===== src/rtl/led_blink_array.sv =====
// Multi-channel LED driver: one shared half-period timebase, with a per-channel
// mode of off/on/lockstep blink/counted burst. Bursts report completion with a done pulse.
module led_blink_array #(
  parameter int   NUM_CH      = 4,
  parameter int   CNT_W       = 26,
  parameter int   HALF_PERIOD = 50000000,
  parameter logic LED_ACTIVE  = 1'b0,
  parameter int   BURST_W     = 4
) (
  input  logic                  clk,
  input  logic                  reset_n,
  input  logic [2*NUM_CH-1:0]   i_mode,
  input  logic [NUM_CH-1:0]     i_start,
  input  logic [BURST_W-1:0]    i_burst_cnt,
  input  logic                  i_phase_sync,
  output logic [NUM_CH-1:0]     o_led,
  output logic [NUM_CH-1:0]     o_busy,
  output logic [NUM_CH-1:0]     o_burst_done
);

  typedef enum logic [1:0] {S_IDLE, S_ARM, S_ON, S_OFF} state_e;

  localparam logic [CNT_W-1:0] CNT_LAST = CNT_W'(HALF_PERIOD - 1);

  logic [CNT_W-1:0]   cnt_q, cnt_d;
  logic               phase_q, phase_d;
  logic               tick, adv;
  state_e             state_q [NUM_CH];
  state_e             state_d [NUM_CH];
  logic [BURST_W-1:0] rem_q   [NUM_CH];
  logic [BURST_W-1:0] rem_d   [NUM_CH];
  logic [1:0]         mode    [NUM_CH];
  logic [NUM_CH-1:0]  led_q, led_d;
  logic [NUM_CH-1:0]  done_q, done_d;

  assign tick = (cnt_q == CNT_LAST);
  // Phase sync wins over a coinciding tick, so no burst step happens in that cycle.
  assign adv  = tick & ~i_phase_sync;

  always_comb begin
    cnt_d   = cnt_q + CNT_W'(1);
    phase_d = phase_q;
    if (i_phase_sync) begin
      cnt_d   = '0;
      phase_d = 1'b0;
    end else if (tick) begin
      cnt_d   = '0;
      phase_d = ~phase_q;
    end
  end

  always_comb begin
    for (int i = 0; i < NUM_CH; i++) begin
      mode[i] = i_mode[2*i +: 2];
    end
  end

  always_comb begin
    for (int i = 0; i < NUM_CH; i++) begin
      state_d[i] = state_q[i];
      rem_d[i]   = rem_q[i];
      done_d[i]  = 1'b0;
      led_d[i]   = ~LED_ACTIVE;
      o_busy[i]  = (state_q[i] != S_IDLE);

      case (mode[i])
        2'b01:   led_d[i] = LED_ACTIVE;
        2'b10:   if (phase_q) led_d[i] = LED_ACTIVE;
        2'b11:   if (state_q[i] == S_ON) led_d[i] = LED_ACTIVE;
        default: led_d[i] = ~LED_ACTIVE;
      endcase

      if (mode[i] != 2'b11) begin
        state_d[i] = S_IDLE;
      end else begin
        case (state_q[i])
          S_IDLE: begin
            if (i_start[i] && (i_burst_cnt != '0)) begin
              state_d[i] = S_ARM;
              rem_d[i]   = i_burst_cnt;
            end
          end
          S_ARM: if (adv) state_d[i] = S_ON;
          S_ON: begin
            if (adv) begin
              state_d[i] = S_OFF;
              rem_d[i]   = rem_q[i] - BURST_W'(1);
            end
          end
          S_OFF: begin
            if (adv) begin
              if (rem_q[i] == '0) begin
                state_d[i] = S_IDLE;
                done_d[i]  = 1'b1;
              end else begin
                state_d[i] = S_ON;
              end
            end
          end
          default: state_d[i] = S_IDLE;
        endcase
      end
    end
  end

  always_ff @(posedge clk) begin
    if (!reset_n) begin
      cnt_q   <= '0;
      phase_q <= 1'b0;
      led_q   <= {NUM_CH{~LED_ACTIVE}};
      done_q  <= '0;
      for (int i = 0; i < NUM_CH; i++) begin
        state_q[i] <= S_IDLE;
        rem_q[i]   <= '0;
      end
    end else begin
      cnt_q   <= cnt_d;
      phase_q <= phase_d;
      led_q   <= led_d;
      done_q  <= done_d;
      for (int i = 0; i < NUM_CH; i++) begin
        state_q[i] <= state_d[i];
        rem_q[i]   <= rem_d[i];
      end
    end
  end

  assign o_led        = led_q;
  assign o_burst_done = done_q;

endmodule


===== config.mk =====
export PLATFORM = asap7
export DESIGN_NAME = led_blink_array
export DESIGN_NICKNAME = d
export VERILOG_FILES = /design/src/rtl/led_blink_array.sv
export SDC_FILE = /design/constraint.sdc
export NUM_CORES = 1
export LEC_CHECK = 0
export BUFFER_PORTS_ARGS = -buffer_cell BUFx4_ASAP7_75t_R
export CAP_MARGIN = 10
export CORE_MARGIN = 1.5
export CORE_UTILIZATION = 40
export CORNER = WC
export CTS_BUF_LIST = BUFx4_ASAP7_75t_R BUFx8_ASAP7_75t_R
export CTS_CLUSTER_SIZE = 30
export DETAILED_ROUTE_END_ITERATION = 16
export SYNTH_ARGS = -nofsm -noshare
export SYNTH_HDL_FRONTEND = slang
export SYNTH_SLANG_ARGS = --single-unit

===== constraint.sdc =====
# times in ps, capacitances in fF
create_clock -name clk -period 560 [get_ports clk]
set_input_delay 28 -clock clk [delete_from_list [all_inputs] [get_ports clk]]
set_output_delay 28 -clock clk [all_outputs]
set_load 2 [all_outputs]

* Word level (Yosys, flattened, before mapping)
Memories as Yosys holds them, arrays and structs flattened.
Cells that the tools add are included.
** Storage, ports and cells
- Input port bits :: 19
- Flip-flop bits (word level) :: 35
- Memories kept :: 2
- Word-level logic and storage cells :: 150
- Output and inout bits :: 12
- RAM bits :: 24
** Memories
- rem_q :: depth 4, bits a word 4, read ports 4, clocked after Yosys merged registers in 0, wr ports 4, RTL line 30 : logic [BURST_W-1:0] rem_q [NUM_CH];
- state_q :: depth 4, bits a word 2, read ports 4, clocked after Yosys merged registers in 0, wr ports 4, RTL line 28 : state_e state_q [NUM_CH];
** Cells by class
- Equal/unequal tests :: 29
- Multiplexer cells :: 67
- Bitwise logic cells :: 17
- Add/subtract/negate cells :: 5
- Reductions and logical operators :: 23
** Operators with widths (number)
- $mux W4 :: 16
- $mux W2 :: 28
- $eq A2 B2 Y1 const B :: 16
- $pmux W2 S4 :: 4
- $pmux W4 S2 :: 4
- $add A26 B1 Y26 const B :: 1
- $eq A26 B26 Y1 const B :: 1
- $eq A2 B1 Y1 const B :: 8
- $logic_not A4 Y1 :: 4
- $reduce_or A4 Y1 :: 4
- $sub A4 B1 Y4 const B :: 4
- $pmux W1 S3 :: 4
- $mux W1 :: 11
- $logic_not A2 Y1 :: 4
- $ne A2 B2 Y1 const B :: 4
- $not A1 Y1 :: 8
- $or A1 B1 Y1 :: 8
- $reduce_bool A2 Y1 :: 4
- $logic_and A1 B1 Y1 :: 4
- $reduce_bool A4 Y1 :: 1
- $reduce_or A3 Y1 :: 1
- $reduce_or A2 Y1 :: 1
- $and A1 B1 Y1 :: 1

* Depth between registers and ports, before layout
Gate-level depths: netlist (run 1).
- Depth after elaboration :: 6
- Mapped depth :: 9

* Worst setup path after synthesis (run 1)
No wires, ideal clock.
- Path type :: register to register
- Start point :: register cnt_q[21]
- End point :: register cnt_q[17]
- Cell stages (with the launch flop) :: 9
- Setup slack :: 47.0 ps
- Arrival time :: 505.1 ps
- Cell sequence :: DFFHQNx1 OR3x1 OR5x1 OR5x1 BUFx3 OA211x2 BUFx6f OA211x2 BUFx6f
** On the way
- Word-level cells in the longest chain between the ends :: 2
** RTL lines
- start, declared :: RTL line 25 : logic [CNT_W-1:0] cnt_q, cnt_d;
- start signal, assigned :: RTL line 117 : cnt_q <= cnt_d;
- $eq A26 B26 Y1 :: RTL line 36 : assign tick = (cnt_q == CNT_LAST);
- $reduce_or A3 Y1 (no line)
No other way between the ends.
A chain may end at the register's enable or synchronous reset.

* Worst setup path after layout (run 1)
- Start point :: register cnt_q[21]
- End point :: register cnt_q[15]
The elaborated chain is that of the path after synthesis.

==> qor.csv, run 1 <==
metric,value,unit
grt_pass1_wl,1.64,mm
ir_drop,2.47,mV
drive_gt1_share,29.0,%
numCtsBuffers,9,
grt_usage,6.05,%
io_pins,31,
cts_max_level,3,
slowest_delay,101,ps
p_int,0.000145,W
crit_top_cell,OR5x1,
p_switching,0.0000435,W
slew_headroom,60.0,%
first_pass_iters,3,
die-height,14.3,um
clock_latency,90,ps
drt_iter0_drc,84,
io_buffers,30,
die_x,14.3,um
cts_resized,0,
viasPerCell,7.18,
rr_worst_depth,6,
critPathCaptureType,register,
avgSynthCellArea,0.119,um^2
cp_cell_sequence,OR3x1 -> OR5x1 -> OR5x1 -> OA211x2 -> BUFx2 -> AND3x1,
drc,0,
core-area,124,um^2
seq_area_frac_synth,33.8,%
wire_per_inst,1.92,um
regToRegStartpoint,cnt_q[21],
areaGrowthSynthToFinish,8.37,%
skew,5.55,ps
clock_path_buffers,2,
cp_num_buf_inv,1,
crit_family,simple AND/OR/NAND/NOR gates,
ys_warn_count,1,
yosys.cell_types.count,25,
crit_required,644,ps
start_util,40.9,%
fin_crit,496,ps
path_class,register to register,
grt_pass1_vias,3479,
multi_input_area,28.1,um^2
hold-path-endpoint,state_q[1][1],
synthCells,426,
r2r_slack,64,ps
holdPathStages,3,
cts-root-buf,BUFx4,
row_count,41,
synthesis.nets,445,
p_sw_share,23.0,%
hpwl,708,um
grt_setup_unrepaired,no,
fillCellCount,652,
dieArea,204,um^2
crit_arrival,580,ps
cts_tree,built,
clk_pin_slew,29,ps
hold_viol,0,
dpl-instance-area,53.4,um^2
comb_power_share,10.6,%
antenna_cells,0,
p_clk_share,35.6,%
drtAntennaViolNets,0,
fin_setup_tns,0,ps
cap_violations,0,
syn_area,50.9,um^2
synth_seq_cells,59,
worstPathMaxFanout,23,
setup_viol,0,
powerDensity,3430,nW/um^2
hold_path.class,input port to register,
worst_slew_pin_slew,128,ps
place.gp.congestion,0.511,
fin_crit_sh,88.5,%
power_frac_seq,53.8,%
grt_max_degree,28,
cpMaxStageDelayCell,DFFHQNx1,
worstHoldStart,i_mode[3],
dr_total_vias,3732,
status,finished clean,
fmax,2020,MHz
nNetsFinal,454,
wl,998,um
cts.sinks,59,
r2r-end,cnt_q[15],
seq_area,17.2,um^2
finalMaxSlewViolations,0,
start_kind,register,
gr-total-overflow,0,
p_leak,682,nW
finalInstanceArea,55.1,um^2
final cells by class:
type / instances / area share, %
clock buffer: 14 / 2.59
multi-input combinational: 280 / 51.0
inverter: 39 / 3.10
timing repair buffer: 46 / 7.75
tap: 82 / 4.34
sequential: 59 / 31.2
kinds of logic (layout without fill, tap and decap cells):
logic type      Yosys count  after routing  synth area share [%]
simple gates            169            169                  31.0
compound gates          107            107                  23.0
buf+inv                  87             99                  10.9
flops                    59             59                  33.8
xor+xnor                  4              4                  1.26
layer usage:
metal / GRT usage, % / wire (um)
M2: 12.9 / 389
M3: 12.5 / 518
M4: 2.24 / 64
M5: 1.79 / 26
M6: 0 / 0
M7: 0 / 0
through the flow:
step	setup WS [ps]	util, %	total power, W	instances	hold WS [ps]
after global placement	73.9	42.9	0.000125	502	85.9
after detailed placement	67.9	42.9	0.000125	502	86.2
after CTS	63.4	44.3	0.000190	520	4.01
final	64.2	44.3	0.000189	520	6.86
after global routing	49.0	44.3	0.000194	520	1.61
after floorplan	47.0	-	0.000120	426	47.9
cell usage after synthesis:
master     n  area share [%]
NOR2x1    17             2.9
AO32x1    16             3.7
AND3x1    49             8.4
DFFHQNx1  59              34
OR4x1     13             2.6
OA211x2   29             6.7
AND2x2    18             3.1
OA21x2     5             1.0
NAND2x1   25             4.3
INVx1     39             3.4
AND5x1     4            0.92
OAI21x1   27             6.2
XNOR2x2    1            0.32
AND4x1     3            0.60
XOR2x2     3            0.95
AO31x2     1            0.46
NOR3x1     4             1.3
OR3x1     15             2.6
NAND3x1    1            0.32
BUFx6f     4             1.1
BUFx2     41             5.9
OR5x1     10             2.3
AO21x1    29             5.0
OR2x2     10             1.7
BUFx3      3            0.52
placed cells by master (no fill, tap or decap):
| cell type | instances |
|---|---|
| INVx1 | 39 |
| BUFx4 | 44 |
| XNOR2x2 | 1 |
| OAI21x1 | 27 |
| OA21x2 | 5 |
| AO21x1 | 29 |
| AO32x1 | 16 |
| OR2x2 | 10 |
| NAND2x1 | 25 |
| NOR3x1 | 4 |
| OA211x2 | 29 |
| AO31x2 | 1 |
| DFFHQNx1 | 59 |
| AND3x1 | 49 |
| OR5x1 | 10 |
| XOR2x2 | 3 |
| AND5x1 | 4 |
| OR3x1 | 15 |
| AND4x1 | 3 |
| BUFx5 | 1 |
| BUFx2 | 15 |
| AND2x2 | 18 |
| OR4x1 | 13 |
| NAND3x1 | 1 |
| NOR2x1 | 17 |
how the worst max path moves through the flow:
stage	start	endpoint	slack [ps]	cells after the start
finish	cnt_q[21]	cnt_q[15]	64	6
global route	cnt_q[1]	cnt_q[15]	49	6
floorplan	cnt_q[21]	cnt_q[17]	47	8
detailed placement	cnt_q[1]	cnt_q[13]	68	6
global placement	cnt_q[21]	cnt_q[21]	74	5
CTS	cnt_q[1]	cnt_q[21]	63	5
tightest hold or removal path: stages:
cell and delay [ps]:
BUFx4 36, AND3x1 30, AND3x1 25
power groups by stage:
stage | Clock [W] | Sequential [W] | Combinational [W]
3_5_place_dp | 0 | 0.000105 | 0.0000197
4_1_cts | 0.0000684 | 0.000102 | 0.0000201
3_3_place_gp | 0 | 0.000105 | 0.0000197
6_report | 0.0000673 | 0.000102 | 0.0000201
2_1_floorplan | 0 | 0.000105 | 0.0000151
5_1_grt | 0.0000714 | 0.000102 | 0.0000211
registers in the layout (all words and copies together) (netlist names):
signal	count
cnt_q	26
rem_q	16
o_led	4
state_q	8
o_burst_done	4
phase_q	1
repair_timing:
action                                  CTS  global route
setup buffers                             0             0
endpoints found under the hold margin     4             0
endpoints found under the setup margin    0             0
hold buffers                              4             0
Note: power is estimated with default switching activity, not from simulation.
==> run 2: changes to the inputs <==
- BUFFER_PORTS_ARGS: -buffer_cell BUFx4_ASAP7_75t_R -> -buffer_cell BUFx2_ASAP7_75t_R
- REMOVE_ABC_BUFFERS: not set -> 1
==> qor.csv, run 2 (same netlist as run 1, synthesis figures left out) <==
metric,value,unit,change
status,finished clean,,unchanged
ir_drop,2.02,mV,was 2.47 mV
drc,0,,unchanged
clock_path_buffers,2,,unchanged
clock_latency,92,ps,was 90 ps
hold_path.class,input port to register,,unchanged
mostFrequentLayoutCell,DFFHQNx1,,unchanged
crit_required,650,ps,was 644 ps
regMostFlops,cnt_q,,unchanged
cts_setup_buffers,0,,unchanged
gr-total-overflow,0,,unchanged
worst_slew_pin_slew,187,ps,was 128 ps
crit_arrival,592,ps,was 580 ps
place_inst,507,,was 502
nNetsFinal,466,,was 454
dr_total_vias,3817,,was 3732
cts_max_level,3,,unchanged
start_kind,register,,unchanged
fin_crit,501,ps,was 496 ps
wl,1.04,mm,was 998 um
drt_iter0_drc,87,,was 84
comb_power_share,10.2,%,was 10.6%
grt_max_degree,21,,was 28
io_pins,31,,unchanged
core-area,124,um^2,unchanged
drive_gt1_share,31.2,%,was 29.0%
rr_worst_depth,6,,unchanged
drtAntennaViolNets,0,,unchanged
wire_per_inst,1.94,um,was 1.92 um
fin_setup_tns,0,ps,unchanged
powerDensity,3440,nW/um^2,was 3430 nW/um^2
critPathCaptureType,register,,unchanged
hpwl,742,um,was 708 um
place.gp.congestion,0.518,,was 0.511
row_count,41,,unchanged
grt_usage,6.31,%,was 6.05%
finalMaxSlewViolations,0,,unchanged
p_leak,666,nW,was 682 nW
total_power,0.000190,W,was 0.000189 W
cts-root-buf,BUFx4,,unchanged
p_int,0.000141,W,was 0.000145 W
dieArea,204,um^2,unchanged
viasPerCell,7.15,,was 7.18
areaGrowthSynthToFinish,8.49,%,was 8.37%
hold_viol,0,,unchanged
die-height,14.3,um,unchanged
antenna_cells,0,,unchanged
die_x,14.3,um,unchanged
largest_register_ff_count,26,,unchanged
timing.hold.ws,6.43,ps,was 6.86 ps
power_frac_seq,53.6,%,was 53.8%
path_class,register to register,,unchanged
finalInstanceArea,55.2,um^2,was 55.1 um^2
grt_setup_unrepaired,no,,unchanged
fmax,1990,MHz,was 2020 MHz
skew,7.52,ps,was 5.55 ps
top_regs,"cnt_q: 26 flops, rem_q: 16 flops, state_q: 8 flops",,unchanged
cts.sinks,59,,unchanged
p_clk_share,36.2,%,was 35.6%
slew_headroom,41.6,%,was 60.0%
holdPathStages,4,,was 3
numCtsBuffers,9,,unchanged
final_cell_mix,"59 x DFFHQNx1, 58 x BUFx2, 49 x AND3x1",,"was 59 x DFFHQNx1, 49 x AND3x1, 44 x BUFx4"
p_sw_share,25.3,%,was 23.0%
instances_no_fill,534,,was 520
r2r_slack,59,ps,was 64 ps
p_switching,0.0000480,W,was 0.0000435 W
fillCellCount,638,,was 652
start_util,40.9,%,unchanged
io_buffers,30,,unchanged
clk_pin_slew,33,ps,was 29 ps
grt_pass1_vias,3476,,was 3479
cts_tree,built,,unchanged
first_pass_iters,4,,was 3
worstPathMaxFanout,20,,was 23
dpl-instance-area,52.8,um^2,was 53.4 um^2
fin_crit_sh,89.5,%,was 88.5%
grt_pass1_wl,1.71,mm,was 1.64 mm
cap_violations,0,,unchanged
setup_viol,0,,unchanged
[run 2: worst paths after layout]
check,start,endpoint
worst min-delay path,i_mode[6],o_led[3]
worst min register to register,cnt_q[4],cnt_q[4]
worst max register to register,cnt_q[0],cnt_q[1]
worst max-delay path,cnt_q[0],cnt_q[1]
[run 2: power by group through the flow]
| stage | combinational [W] | sequential [W] | clock (W) |
|---|---|---|---|
| floorplan | 0.0000126 | 0.000105 | 0 |
| global placement | 0.0000183 | 0.000106 | 0 |
| detailed placement | 0.0000183 | 0.000106 | 0 |
| CTS | 0.0000194 | 0.000102 | 0.0000697 |
| global route | 0.0000205 | 0.000102 | 0.0000731 |
| finish | 0.0000194 | 0.000102 | 0.0000688 |
[run 2: cell type report]
type,count,area (um^2),area share (%)
Multi-Input combinational cell,280,28.1,51.0
Clock inverter,5,0.335,0.608
Clock buffer,11,1.20,2.17
Timing Repair Buffer,58,4.23,7.66
Tap cell,82,2.39,4.33
Inverter,39,1.71,3.09
Sequential cell,59,17.2,31.2
[run 2: metal layers]
metal | vias to the layer above | routed length, um | part of all wire (%) | track usage [%]
M5 | 0 | 22 | 2.1 | 1.55
M6 | 0 | 0 | 0 | 0
M1 | 1548 | - | - | -
M2 | 2029 | 398 | 38 | 13.7
M4 | 30 | 78 | 7.5 | 2.42
M3 | 210 | 535 | 52 | 12.9
M7 | - | 0 | 0 | 0
[run 2: worst max-delay path, stage by stage, from the launching register on]
cell and delay, ps:
DFFHQNx1 104, OR5x1 84, OR3x1 62, OR2x2 55, OA211x2 93, BUFx2 62, AND2x2 37
[run 2: repair_timing]
| item | CTS | global route |
|---|---|---|
| hold endpoints to repair | 18 | 0 |
| hold buffers | 11 | 0 |
| gates resized for setup | 0 | 0 |
[run 2: per-stage QoR]
step | setup slack [ps] | util, %
finish | 58.5 | 44.4
global route | 40.8 | 44.4
CTS | 61.6 | 44.4
detailed placement | 64.6 | 42.5
global placement | 67.7 | 42.5
floorplan | 10.7 | -
